<file path="config.mk">
export PLATFORM = ihp-sg13g2
export DESIGN_NAME = wave_monitor
export DESIGN_NICKNAME = d
export VERILOG_FILES = /design/src/rtl/wave_monitor.sv
export SDC_FILE = /design/constraint.sdc
export NUM_CORES = 1
export LEC_CHECK = 0
export BUFFER_PORTS_ARGS = -buffer_cell sg13g2_buf_2
export CAP_MARGIN = 20
export CORE_MARGIN = 20
export CORE_UTILIZATION = 55
export DETAILED_ROUTE_END_ITERATION = 8
export GPL_TIMING_DRIVEN = 0
export PLACE_DENSITY = 0.78
export SLEW_MARGIN = 10
export SYNTH_ARGS = -nofsm -noshare
export SYNTH_HDL_FRONTEND = slang
export SYNTH_SLANG_ARGS = --single-unit
</file>
<file path="constraint.sdc">
create_clock -name clk_50MHz -period 5.05 [get_ports clk_50MHz]
set_input_delay 0.2525 -clock clk_50MHz [delete_from_list [all_inputs] [get_ports clk_50MHz]]
set_output_delay 0.2525 -clock clk_50MHz [all_outputs]
set_load 0.05 [all_outputs]
</file>
<file path="src/rtl/wave_monitor.sv">
// wave_monitor
// Receive-side companion to the function generator. Samples the DAC data
// stream on every rising edge of data_clk and measures the waveform: the
// period in samples, the per-period maximum/minimum, peak-to-peak amplitude,
// lock status and a sticky loss-of-signal flag.
//
// data_clk is slow relative to clk_50MHz, so it is treated as a strobe. It is
// synchronised through two flops and edge-detected with one history flop.
//
// Ports:
//   clk_50MHz    in   system clock
//   rst          in   asynchronous active-high reset
//   data_clk     in   generator sample clock (sample on its rising edge)
//   data_in      in   generator level, DATA_W bits
//   data_in_en   in   generator output enable, 0 = no signal
//   period       out  samples in the last completed period
//   peak_max     out  maximum sample of the last period
//   peak_min     out  minimum sample of the last period
//   p2p          out  peak_max - peak_min
//   result_valid out  one-cycle pulse when period/peaks update
//   locked       out  at least one full period measured since SEEK
//   timeout_flag out  sticky loss-of-signal indicator
//
// Build option: define WAVE_MON_HYST_EN to use hysteresis crossing detection
// (arm below MID-HYST, fire at or above MID+HYST). Without it a crossing is a
// plain upward pass through MID and HYST is unused.

module wave_monitor #(
  parameter int DATA_W  = 10,
  parameter int CNT_W   = 16,
  parameter int MID     = 512,
  parameter int HYST    = 16,
  parameter int TIMEOUT = 65535
) (
  input  logic              clk_50MHz,
  input  logic              rst,
  input  logic              data_clk,
  input  logic [DATA_W-1:0] data_in,
  input  logic              data_in_en,
  output logic [CNT_W-1:0]  period,
  output logic [DATA_W-1:0] peak_max,
  output logic [DATA_W-1:0] peak_min,
  output logic [DATA_W-1:0] p2p,
  output logic              result_valid,
  output logic              locked,
  output logic              timeout_flag
);

  typedef enum logic [1:0] {
    IDLE    = 2'd0,
    SEEK    = 2'd1,
    MEASURE = 2'd2
  } state_t;

  localparam logic [CNT_W-1:0] TimeoutCnt = CNT_W'(TIMEOUT);

  // Strobe generation: two synchroniser flops plus one history flop, giving
  // a single-cycle pulse per data_clk rising edge.
  logic syncA_q;
  logic syncB_q;
  logic hist_q;
  logic strobe;

  always_ff @(posedge clk_50MHz or posedge rst) begin
    if (rst) begin
      syncA_q <= 1'b0;
      syncB_q <= 1'b0;
      hist_q  <= 1'b0;
    end else begin
      syncA_q <= data_clk;
      syncB_q <= syncA_q;
      hist_q  <= syncB_q;
    end
  end

  assign strobe = syncB_q & ~hist_q;

  logic state_is_idle;
  logic clearDetect;
  logic crossing;

  // Crossing history is discarded whenever the monitor is (or is about to be)
  // idle, so the first strobe afterwards can never produce a crossing.
  assign clearDetect = ~data_in_en | state_is_idle;

`ifdef WAVE_MON_HYST_EN
  localparam logic [DATA_W-1:0] LowLvl  = DATA_W'(MID - HYST);
  localparam logic [DATA_W-1:0] HighLvl = DATA_W'(MID + HYST);

  logic armed_q;
  logic armed_d;

  assign crossing = strobe & armed_q & (data_in >= HighLvl);

  // The armed flag is set by any sample below the lower threshold and is
  // consumed by the crossing, so noise inside the band cannot fire.
  always_comb begin
    armed_d = armed_q;
    if (clearDetect) begin
      armed_d = 1'b0;
    end else if (strobe) begin
      if (data_in < LowLvl) begin
        armed_d = 1'b1;
      end else if (crossing) begin
        armed_d = 1'b0;
      end
    end
  end

  always_ff @(posedge clk_50MHz or posedge rst) begin
    if (rst) begin
      armed_q <= 1'b0;
    end else begin
      armed_q <= armed_d;
    end
  end
`else
  localparam logic [DATA_W-1:0] MidLvl = DATA_W'(MID);

  logic              prevValid_q;
  logic              prevValid_d;
  logic [DATA_W-1:0] prev_q;
  logic [DATA_W-1:0] prev_d;
  logic              unusedHyst;

  assign unusedHyst = ^(DATA_W'(HYST));

  assign crossing = strobe & prevValid_q & (prev_q < MidLvl) & (data_in >= MidLvl);

  // The previous sample follows every strobe; it only becomes valid once a
  // strobe has been seen outside IDLE.
  always_comb begin
    prevValid_d = prevValid_q;
    prev_d      = prev_q;
    if (clearDetect) begin
      prevValid_d = 1'b0;
    end else if (strobe) begin
      prevValid_d = 1'b1;
      prev_d      = data_in;
    end
  end

  always_ff @(posedge clk_50MHz or posedge rst) begin
    if (rst) begin
      prevValid_q <= 1'b0;
      prev_q      <= '0;
    end else begin
      prevValid_q <= prevValid_d;
      prev_q      <= prev_d;
    end
  end
`endif

  // Measurement state
  state_t            state_q,   state_d;
  logic [CNT_W-1:0]  cnt_q,     cnt_d;
  logic [DATA_W-1:0] runMax_q,  runMax_d;
  logic [DATA_W-1:0] runMin_q,  runMin_d;
  logic [CNT_W-1:0]  period_q,  period_d;
  logic [DATA_W-1:0] peakMax_q, peakMax_d;
  logic [DATA_W-1:0] peakMin_q, peakMin_d;
  logic [DATA_W-1:0] p2p_q,     p2p_d;
  logic              valid_q,   valid_d;
  logic              locked_q,  locked_d;
  logic              timeout_q, timeout_d;

  logic [CNT_W-1:0]  cntInc;
  logic              hitTimeout;

  assign state_is_idle = (state_q == IDLE);

  // Counter saturates at TIMEOUT; reaching it is the loss-of-signal event.
  assign cntInc     = (cnt_q == TimeoutCnt) ? cnt_q : cnt_q + CNT_W'(1);
  assign hitTimeout = (cntInc == TimeoutCnt);

  // Next-state logic. A low enable overrides everything, including a
  // crossing on the same cycle. A crossing beats a simultaneous timeout.
  always_comb begin
    state_d   = state_q;
    cnt_d     = cnt_q;
    runMax_d  = runMax_q;
    runMin_d  = runMin_q;
    period_d  = period_q;
    peakMax_d = peakMax_q;
    peakMin_d = peakMin_q;
    p2p_d     = p2p_q;
    valid_d   = 1'b0;
    locked_d  = locked_q;
    timeout_d = timeout_q;

    if (!data_in_en) begin
      state_d  = IDLE;
      cnt_d    = '0;
      locked_d = 1'b0;
    end else begin
      case (state_q)
        IDLE: begin
          cnt_d    = '0;
          locked_d = 1'b0;
          state_d  = SEEK;
        end
        SEEK: begin
          if (strobe) begin
            if (crossing) begin
              cnt_d    = CNT_W'(1);
              runMax_d = data_in;
              runMin_d = data_in;
              state_d  = MEASURE;
            end else if (hitTimeout) begin
              timeout_d = 1'b1;
              cnt_d     = '0;
            end else begin
              cnt_d = cntInc;
            end
          end
        end
        MEASURE: begin
          if (strobe) begin
            if (crossing) begin
              // The closing crossing sample belongs to the next period.
              period_d  = cnt_q;
              peakMax_d = runMax_q;
              peakMin_d = runMin_q;
              p2p_d     = runMax_q - runMin_q;
              valid_d   = 1'b1;
              locked_d  = 1'b1;
              timeout_d = 1'b0;
              cnt_d     = CNT_W'(1);
              runMax_d  = data_in;
              runMin_d  = data_in;
            end else if (hitTimeout) begin
              locked_d  = 1'b0;
              timeout_d = 1'b1;
              cnt_d     = '0;
              state_d   = SEEK;
            end else begin
              cnt_d    = cntInc;
              runMax_d = (data_in > runMax_q) ? data_in : runMax_q;
              runMin_d = (data_in < runMin_q) ? data_in : runMin_q;
            end
          end
        end
        default: begin
          state_d = IDLE;
          cnt_d   = '0;
        end
      endcase
    end
  end

  always_ff @(posedge clk_50MHz or posedge rst) begin
    if (rst) begin
      state_q   <= IDLE;
      cnt_q     <= '0;
      runMax_q  <= '0;
      runMin_q  <= '1;
      period_q  <= '0;
      peakMax_q <= '0;
      peakMin_q <= '0;
      p2p_q     <= '0;
      valid_q   <= 1'b0;
      locked_q  <= 1'b0;
      timeout_q <= 1'b0;
    end else begin
      state_q   <= state_d;
      cnt_q     <= cnt_d;
      runMax_q  <= runMax_d;
      runMin_q  <= runMin_d;
      period_q  <= period_d;
      peakMax_q <= peakMax_d;
      peakMin_q <= peakMin_d;
      p2p_q     <= p2p_d;
      valid_q   <= valid_d;
      locked_q  <= locked_d;
      timeout_q <= timeout_d;
    end
  end

  assign period       = period_q;
  assign peak_max     = peakMax_q;
  assign peak_min     = peakMin_q;
  assign p2p          = p2p_q;
  assign result_valid = valid_q;
  assign locked       = locked_q;
  assign timeout_flag = timeout_q;

endmodule
</file>
==> results of run 1 <==
[power groups by stage]
| stage | registers [W] | logic (W) | clock network, W |
|---|---|---|---|
| after floorplan | 0.00102 | 0.0000876 | 0 |
| after global placement | 0.00103 | 0.000108 | 0 |
| after detailed placement | 0.00102 | 0.000118 | 0 |
| after CTS | 0.00101 | 0.000119 | 0.000433 |
| after global routing | 0.00101 | 0.000131 | 0.000458 |
| final | 0.00101 | 0.000120 | 0.000426 |
[kinds of logic (layout without fill, tap and decap cells)]
group                     after synthesis  after routing
AOI/OAI and AO/OA                     122            122
DFF                                    92             92
muxes                                  37             37
xor gates and xnor gates               25             25
and+or+nand+nor                       180            180
buffers and inverters                  82            201
[state kept, by name, summed over array words and instances (netlist names)]
register / count
period: 16
peak_min: 10
prevValid_q: 1
runMax_q: 10
runMin_q: 10
state_q: 2
syncB_q: 1
result_valid: 1
locked: 1
prev_q: 1
peak_max: 10
syncA_q: 1
p2p: 10
hist_q: 1
cnt_q: 16
timeout_flag: 1
[layout by cell type, fill, tap and decap left out, types with 4 or more instances in the layout]
master / count
or2_1: 5
xnor2_1: 17
nand3_1: 14
a21o_1: 4
nand2b_1: 15
nand4_1: 9
nand2_1: 53
a21oi_1: 29
buf_2: 63
and3_1: 4
mux2_1: 36
o21ai_1: 70
buf_1: 58
dfrbpq_1: 92
buf_4: 7
nor2_1: 37
a221oi_1: 11
buf_8: 31
and2_1: 11
inv_1: 40
a22oi_1: 7
nor3_1: 7
xor2_1: 8
nor2b_1: 6
[layer usage]
| layer | share of wire | vias up | GRT usage |
|---|---|---|---|
| Metal1 | - | 2129 | - |
| Metal2 | 0.48 | 2019 | 0.219 |
| Metal3 | 0.46 | 177 | 0.142 |
| Metal4 | 0.053 | 4 | 0.00225 |
| Metal5 | 0.0018 | - | 0 |
[path summary, 6_finish.rpt]
| path | from | endpoint | cells past startpoint |
|---|---|---|---|
| setup / recovery | cnt_q[1]$_DFFE_PP0P_ | cnt_q[12]$_DFFE_PP0P_ | 13 |
| hold / removal | data_in_en | state_q[1]$_DFFE_PP0P_ | 2 |
| setup reg to reg | cnt_q[1]$_DFFE_PP0P_ | cnt_q[12]$_DFFE_PP0P_ | 13 |
| hold reg to reg | syncA_q$_DFF_PP0_ | syncB_q$_DFF_PP0_ | 0 |
| max in group asynchronous | rst | runMax_q[1]$_DFFE_PP0P_ | 6 |
| min in group asynchronous | rst | state_q[1]$_DFFE_PP0P_ | 4 |
[cell type report]
type / instances / area share
Buffer: 45 / 0.0601
Clock buffer: 17 / 0.0377
Clock inverter: 4 / 0.00210
Inverter: 37 / 0.0196
Multi-Input combinational cell: 364 / 0.367
Sequential cell: 92 / 0.434
Timing Repair Buffer: 98 / 0.0795
[stage by stage]
step	power, W	cells
2_1_floorplan	0.00111	538
3_3_place_gp	0.00113	596
4_1_cts	0.00156	657
6_report	0.00156	657
5_1_grt	0.00160	657
3_5_place_dp	0.00114	635
[timing repair]
action | in CTS | in global routing
hold buffers | 1 | 0
setup buffers | 0 | 0
endpoints found under the hold margin | 1 | 0
[worst max-delay path: cells and delay by family (launching register included)]
family	cells	cell delay [ns]
flip-flops	1	0.24
AND/OR/NAND/NOR	4	0.63
buffers and inverters	7	1.01
AO/OA/AOI/OAI	2	0.26
==> run metrics, run 1 <==
Fill cells=811; skew final=between 0.002 and 0.003 ns; CTS tree=built; Site Rows=33; initial core utilization=0.570; Port Buf Inserts=58; P&R area growth vs syn=13.5%; Multi-input gate area=3810 sq um; logic gate share of total power=0.077; Max FO, Critical Path=8; clock root cell=buf_4; final setup violation count=0; Die Span X=169 um; clock power share=0.274; total negative setup slack=0 ns; slack of the critical path=2.79 ns; All-Layer GR Usage=0.0883; Syn. warnings=1; post-route minimum period=approximately 2.3 ns; DRT Pass-1 Iters=5; post-synth top area share=0.493; Placer Congestion=between 0.5 and 0.6; Storage cell area=about 4500 sq um; Residual DRC=0; Metal2 WL=roughly 9000 um; Core Area=16,000 sq um; synthesized area per cell=between 15 and 20 sq um; Tcrit/Tclk final=0.447; initial drt markers=about 300; Reg clk slew, reported paths=about 0.04 ns; sequential share of the synthesized area=0.493; LEAKAGE=around 420 nW; CP required=around 5.3 ns; Pins Over Slew Limit=0; Routed WL=18,100 um; Worst-Margin Slew=approximately 0.38 ns; Top FF cell, synth=dfrbpq_1; post-synthesis compound-gate area fraction=0.131; R2R Setup Slk=2.79 ns; Post-layout nets=669; initial antenna violation count=0; Simple-Gate Fraction of Synth Area=0.172; largest cells by area after synthesis=dfrbpq_1 49%, mux2_1 7.1%, o21ai_1 6.9%, nand2_1 4.2%, buf_8 3.9%; max-fanout violation count=1; n_taps=0; Arr. time, crit path=about 2.5 ns; Vias=between 4,000 and 5,000; CTS Buffer Depth=2; antenna cells=0; die height=169 um; cts bufs inserted=17; worst vdd ir=0.00210 V; WL per Instance=27.5 um; total clock sinks=between 90 and 100; share of layout cells above drive strength 1=0.170; Fmax=443 MHz; fin area=10,400 sq um; startpoint types=flip-flop; most instantiated library cell after synthesis=dfrbpq_1; placed cell areas=between 9000 and 10,000 sq um; WS Path Type=reg2reg; register bit count reported by yosys=approximately 90; grt ovf=0; number of routed nets with antenna violations=0; IO Pins=63; Final HPWL DP=around 14,000 um; Worst path max stage delay=~0.24 ns; final hold vios=0; Seq pwr share=0.649; largest net degree at the start of global routing=17; Synth area leader=dfrbpq_1; dpl ws=2.85 ns; Hold Path Class=in2reg; Final Util=0.647; CP most frequent cell=buf_1; synth cell count leaders=92 x dfrbpq_1, 70 x o21ai_1, 53 x nand2_1; worst skew pair latency=roughly 0.33 ns; slowest stage cell, crit path=dfrbpq_1; RSZ-0062 raised after global routing=no; Metal4 WL=between 900 and 1000 um; P_int=around 0.0013 W; unique cell type count in the Yosys netlist=38; multiplexer share of the synthesized area=0.0736; synthesized area=between 9000 and 10,000 sq um; vias in the first global route=roughly 4,300; PD cells=150 nW/um^2; Max Cap Viol=0; Psw=roughly 0.00026 W; htree depth=4; main combinational cell family by area after synthesis=simple AND/OR/NAND/NOR gates; post-CTS sizing=0; critical path capture point type=flip-flop; via/cell ratio=6.59; Mapped Nets=roughly 550; Cells after Synth=about 540; XOR/XNOR Fraction of Synth Area=0.0397; WL Metal3=~8300 um; Max transition margin=0.850; Die ar.=28,500 sq um; failing checks=max-fanout violations; first-pass GRT wire length=28,800 um; status=finished, violations left; sw frac=0.166; Fin Hold WS=between 0.07 and 0.08 ns; crit-path cells=and3_1, buf_8, nand3_1, nor3_2, buf_8, buf_1, a21oi_2, nand2_1, buf_4, buf_1, buf_4, buf_1, o21ai_1
No activity file was read; power rests on OpenSTA's default activity.
==> inputs of run 2 (changes only) <==
==> constraint.sdc (replaced) <==
create_clock -name clk_50MHz -period 2.3 [get_ports clk_50MHz]
set_input_delay 0.115 -clock clk_50MHz [delete_from_list [all_inputs] [get_ports clk_50MHz]]
set_output_delay 0.115 -clock clk_50MHz [all_outputs]
set_load 0.05 [all_outputs]
==> run metrics, run 2 (synthesis gave the netlist of run 1 again) <==
Core Area=16,000 sq um (unchanged); worst vdd ir=0.00459 V (+120%); cts bufs inserted=17 (unchanged); P_int=0.00286 W (+120%); Max Cap Viol=0 (unchanged); Metal4 WL=927 um (-3.5%); RSZ-0062 raised after global routing=no; Tcrit/Tclk final=0.904 (+0.458); PD cells=326 nW/um^2 (+120%); grt ovf=0 (unchanged); Residual DRC=0 (unchanged); Max transition margin=0.851 (+0.00133); share of layout cells above drive strength 1=0.173 (+0.00220); cell family with most CP delay=buffers and inverters; initial antenna violation count=0 (unchanged); final setup violation count=0 (unchanged); Seq pwr share=0.647 (-0.002); LEAKAGE=412 nW (-1.5%); Die Span X=169 um (unchanged); largest net degree at the start of global routing=17 (unchanged); WL per Instance=27.3 um (-0.95%); die height=169 um (unchanged); Storage cell area=4510 sq um (unchanged); Fmax=481 MHz (+8.5%); Placer Congestion=0.511 (unchanged); crit-path cells=and3_1, buf_8, nand3_1, nor3_2, buf_8, buf_1, a21oi_2, o21ai_1, a221oi_1, nor2b_2, buf_8, buf_1, mux2_1; Worst setup startpoint=cnt_q[1]$_DFFE_PP0P_; max-fanout violation count=1 (unchanged); Port Buf Inserts=58 (unchanged); Worst-Margin Slew=0.373 ns (-0.00333 ns); Multi-input gate area=3810 sq um (unchanged); CP required=2.52 ns (-2.74 ns); Routed WL=18,200 um (+0.40%); Worst path max stage delay=0.24 ns (about the same); WS Path Type=reg2reg; sw frac=0.167 (+0.000257); CTS tree=built; post-route minimum period=2.08 ns (-0.176 ns); initial drt markers=295 (-3.3%); CTS Buffer Depth=2 (unchanged); Post-CTS Setup Bufs=0 (unchanged); clock root cell=buf_4; most frequent cells in the layout=92 x dfrbpq_1, 70 x o21ai_1, 66 x buf_2; critical path capture point type=flip-flop; htree depth=4 (unchanged); P&R area growth vs syn=15.2%; total clock sinks=92 (unchanged); DRT Pass-1 Iters=5 (unchanged); vias in the first global route=4,322 (+0.58%); Reg clk slew, reported paths=0.04 ns (about the same); Vias=4,346 (+0.39%); Worst Path Buf+Inv=5 (-2); All-Layer GR Usage=0.0885 (+0.000209); Fin Hold WS=0.0144 ns (-0.0650 ns); reg-to-reg startpoint=cnt_q[1]$_DFFE_PP0P_; Final HPWL DP=13,900 um (unchanged); Die ar.=28,500 sq um (unchanged); clock power share=0.273 (about the same); Pins Over Slew Limit=0 (unchanged); final hold vios=0 (unchanged); startpoint types=flip-flop; Max FO, Critical Path=8 (unchanged); Hold Path Class=in2reg; Min-Delay Startpoint=data_in[8]; slack of the critical path=0.220 ns (-2.57 ns); n_taps=0 (unchanged); dpl ws=0.0989 ns (-2.75 ns); worst skew pair latency=0.34 ns (about the same); first-pass GRT wire length=28,800 um (+0.30%); failing checks=max-fanout violations; Metal2 WL=8870 um (+1.0%); Post-layout nets=678 (+1.3%); Psw=0.000571 W (+120%); Fill cells=800 (-1.4%); Arr. time, crit path=2.30 ns (-0.16 ns); slowest stage cell, crit path=dfrbpq_1; commonest non-fill, non-tap cell in the layout=dfrbpq_1; antenna cells=0 (unchanged); logic gate share of total power=0.080 (+0.003); Site Rows=33 (unchanged); initial core utilization=0.570 (unchanged); CP most frequent cell=buf_8; IO Pins=63 (unchanged); number of routed nets with antenna violations=0 (unchanged); WL Metal3=8370 um (+0.58%); skew final=0.00298 ns (+0.0000194 ns); via/cell ratio=6.53 (-0.96%); status=finished, violations left
## run 2: changes by cell type in the layout (fill, tap and decap cells not counted), sizes merged
cell,change
dlygate4sd3,+9
## run 2: layer usage
metal | vias up | track usage | part of all wire
Metal2 | 2040 | 0.219 | 0.49
Metal3 | 160 | 0.142 | 0.46
Metal4 | 0 | 0.00225 | 0.051
Metal5 | - | 0 | 0
Metal1 | 2146 | - | -
## run 2: cell type report
| type | count | share of cell area |
|---|---|---|
| plain buffers | 45 | 0.0592 |
| clock buffers | 17 | 0.0372 |
| clock inverters | 4 | 0.00207 |
| inverters | 37 | 0.0193 |
| multi-input cells | 364 | 0.362 |
| flip-flops and latches | 92 | 0.428 |
| repair buffers | 107 | 0.0928 |
## run 2: power by group through the flow
stage          Combinational, W  Sequential (W)  Clock (W)
3_5_place_dp           0.000258         0.00225          0
2_1_floorplan          0.000192         0.00225          0
5_1_grt                0.000299         0.00222    0.00101
6_report               0.000274         0.00222   0.000937
3_3_place_gp           0.000236         0.00225          0
4_1_cts                0.000269         0.00222   0.000951
## run 2: worst register-to-register path: stages, from the launching register on
cell	delay [ns]
dfrbpq_1	0.24
and3_1	0.16
buf_8	0.08
nand3_1	0.17
nor3_2	0.15
buf_8	0.10
buf_1	0.17
a21oi_2	0.13
o21ai_1	0.08
a221oi_1	0.10
nor2b_2	0.12
buf_8	0.08
buf_1	0.20
mux2_1	0.19
## run 2: worst paths after layout
kind / to / slack, ns / cells after the start
max in group asynchronous: p2p[4]$_DFFE_PP0P_ / 1.39 / 6
hold reg to reg: syncB_q$_DFF_PP0_ / 0.19 / 0
hold / removal: runMax_q[8]$_DFFE_PP0P_ / 0.01 / 2
setup reg to reg: runMin_q[6]$_DFFE_PP1P_ / 0.22 / 13
min in group asynchronous: state_q[1]$_DFFE_PP0P_ / 0.35 / 4
setup / recovery: runMin_q[6]$_DFFE_PP1P_ / 0.22 / 13
## run 2: stage by stage
stage               power [W]  instance area (sq um)  cells  utilization  TNS, ns
finish                0.00343                  10500    666        0.657        0
global route          0.00353                  10500    666        0.657        0
CTS                   0.00344                  10500    664        0.654        0
detailed placement    0.00250                   9960    635        0.620        0
global placement      0.00249                   9670    596        0.603   -15.79
floorplan             0.00244                   9150    538            -        0
## run 2: repair_timing
action,4_1_cts,5_1_grt
setup endpoints to repair,0,16
endpoints found under the hold margin,12,2
resized for setup,0,3
hold buffers,8,2
==> inputs of run 3 (changes only) <==
--- a/config.mk
+++ b/config.mk
@@ -7,8 +7,8 @@
 export LEC_CHECK = 0
 export BUFFER_PORTS_ARGS = -buffer_cell sg13g2_buf_2
 export CAP_MARGIN = 20
-export CORE_MARGIN = 20
 export CORE_UTILIZATION = 55
+export CTS_CLUSTER_SIZE = 7
 export DETAILED_ROUTE_END_ITERATION = 8
 export GPL_TIMING_DRIVEN = 0
 export PLACE_DENSITY = 0.78
==> run metrics, run 3 (synthesis gave the netlist of run 1 again) <==
IO Pins=63 (unchanged); Fill cells=813 (+1.6%); Final HPWL DP=13,800 um (-1.2%); n_taps=0 (unchanged); CP most frequent cell=buf_8; Die ar.=26,900 sq um (-5.8%); post-route minimum period=2.12 ns (+0.0426 ns); first-pass GRT wire length=28,900 um (+0.17%); Placer Congestion=0.516 (+0.96%); GRT busiest layer=Metal2; Routed WL=18,200 um (about the same); vias in the first global route=4,350 (+0.65%); commonest non-fill, non-tap cell in the layout=dfrbpq_1; Min-Delay Startpoint=data_in[6]; PD cells=326 nW/um^2 (about the same); crit-path cells=and3_1, buf_8, nand3_1, nor3_2, buf_8, buf_1, a21oi_2, o21ai_1, a221oi_1, nor2b_2, buf_8, buf_1, mux2_1; Metal3 Usage GRT=0.150 (+0.00837); most frequent cells in the layout=92 x dfrbpq_1, 70 x o21ai_1, 66 x buf_2; Vias=4,329 (-0.39%); reg-to-reg startpoint=cnt_q[1]$_DFFE_PP0P_; R2R depth=13 (unchanged); Fmax=471 MHz (-2.0%); Fin Hold WS=0.0310 ns (+0.0165 ns); total clock sinks=92 (unchanged); max-fanout violation count=1 (unchanged); startpoint types=flip-flop; Layout Cells excl Fill=668 (+0.30%); final hold vios=0 (unchanged); Arr. time, crit path=2.34 ns (+0.04 ns); final setup violation count=0 (unchanged); worst reg2reg path endpoint=runMin_q[5]$_DFFE_PP1P_; cell family with most CP delay=buffers and inverters; CP required=2.52 ns (about the same); Worst path max stage delay=0.24 ns (about the same); LEAKAGE=408 nW (-1.0%); clock root cell=buf_4; Worst setup startpoint=cnt_q[1]$_DFFE_PP0P_; worst vdd ir=0.00660 V (+44%); GRT Metal2 Usage=0.233 (+0.0140); WS Path Type=reg2reg; htree depth=4 (unchanged); total negative setup slack=0 ns (unchanged); total power=0.00344 W (+0.22%); critical path capture point type=flip-flop; initial core utilization=0.570 (unchanged); Hold Crit Depth=2 (unchanged); CTS Buffer Depth=2 (unchanged); slowest stage cell, crit path=dfrbpq_1; antenna cells=0 (unchanged); Die Span X=164 um (-3.0%); Port Buf Inserts=58 (unchanged); Max FO, Critical Path=8 (unchanged); failing checks=max-fanout violations; placed cell count=636 (+0.16%); Hold Path End=runMax_q[6]$_DFFE_PP0P_; Worst Path Buf+Inv=5 (unchanged); RSZ-0062 raised after global routing=no; initial drt markers=370 (+25%); WL per Instance=27.2 um (-0.34%); grt ovf=0 (unchanged); Residual DRC=0 (unchanged); worst skew pair latency=0.33 ns (about the same); Final Util=0.658 (+0.00147); Site Rows=33 (unchanged); Pins Over Slew Limit=0 (unchanged); CTS tree=built; die height=164 um (-3.0%); Hold Path Class=in2reg; via/cell ratio=6.48 (-0.69%); R2R Setup Slk=0.18 ns (-0.04 ns); Reg clk slew, reported paths=0.04 ns (about the same); initial antenna violation count=0 (unchanged); Core Area=16,000 sq um (unchanged); largest net degree at the start of global routing=17 (unchanged); grt Metal4 use=0.00391 (+0.00166); Max transition margin=0.861 (+0.00925); P&R area growth vs syn=15.5%; skew final=0.00455 ns (+0.00157 ns); Worst-Margin Slew=0.350 ns (-0.0232 ns); share of layout cells above drive strength 1=0.172 (-0.000517); number of routed nets with antenna violations=0 (unchanged); cts bufs inserted=17 (unchanged); Max Cap Viol=0 (unchanged); Tcrit/Tclk final=0.923 (+0.0185); All-Layer GR Usage=0.0946 (+0.00608); Post-layout nets=680 (+0.29%); status=finished, violations left; DRT Pass-1 Iters=5 (unchanged)
==> run 3: cell types whose count changed in the layout (fill, tap and decap cells not counted), sizes merged <==
| cell | change |
|---|---|
| buf | +1 |
| dlygate4sd3 | +1 |
==> run 3: power breakdown <==
group	switching, W	total (W)	internal, W
combinational	0.000150	0.000276	0.000126
clock	0.000412	0.000942	0.000530
sequential	0.0000170	0.00222	0.00220
==> run 3: worst max path at each step <==
| stage | to | slack [ns] | cells after the start |
|---|---|---|---|
| 2_1_floorplan | cnt_q[0]$_DFFE_PP0P_ | 0.39 | 1 |
| 4_1_cts | cnt_q[1]$_DFFE_PP0P_ | 0.08 | 13 |
| 5_1_grt | runMin_q[8]$_DFFE_PP1P_ | 0.05 | 13 |
| 3_5_place_dp | cnt_q[1]$_DFFE_PP0P_ | 0.09 | 13 |
| 3_3_place_gp | runMax_q[2]$_DFFE_PP0P_ | -0.21 | 2 |
| 6_report | runMin_q[5]$_DFFE_PP1P_ | 0.18 | 13 |
==> run 3: layout make-up <==
| class | count | area, sq um | share of cell area |
|---|---|---|---|
| flip-flops and latches | 92 | 4510 | 0.427 |
| multi-input cells | 364 | 3810 | 0.361 |
| repair buffers | 109 | 1000 | 0.0948 |
| plain buffers | 45 | 624 | 0.0591 |
| clock buffers | 17 | 392 | 0.0371 |
| inverters | 37 | 203 | 0.0192 |
| clock inverters | 4 | 21.8 | 0.00206 |
==> run 3: per-stage QoR <==
step           area [sq um]  setup slack [ns]
5_1_grt               10600            0.0455
3_3_place_gp           9670            -0.213
2_1_floorplan          9150             0.389
6_report              10600             0.177
4_1_cts               10500            0.0783
3_5_place_dp           9960            0.0944
==> run 3: repair_timing <==
item,CTS,global route
hold endpoints to repair,13,2
hold buffers,9,2
endpoints found under the setup margin,0,16
setup buffers,0,0
resized for setup,0,3
==> run 3: metal layers <==
layer / up-vias / wire [um]
Metal1: 2151 / -
Metal2: 2000 / 8890
Metal3: 169 / 8370
Metal4: 9 / 826
Metal5: - / 68
==> run 3: worst register-to-register path: stages, from the launching register on <==
cell	delay [ns]
dfrbpq_1	0.24
and3_1	0.16
buf_8	0.08
nand3_1	0.18
nor3_2	0.15
buf_8	0.10
buf_1	0.18
a21oi_2	0.13
o21ai_1	0.08
a221oi_1	0.10
nor2b_2	0.12
buf_8	0.09
buf_1	0.21
mux2_1	0.19
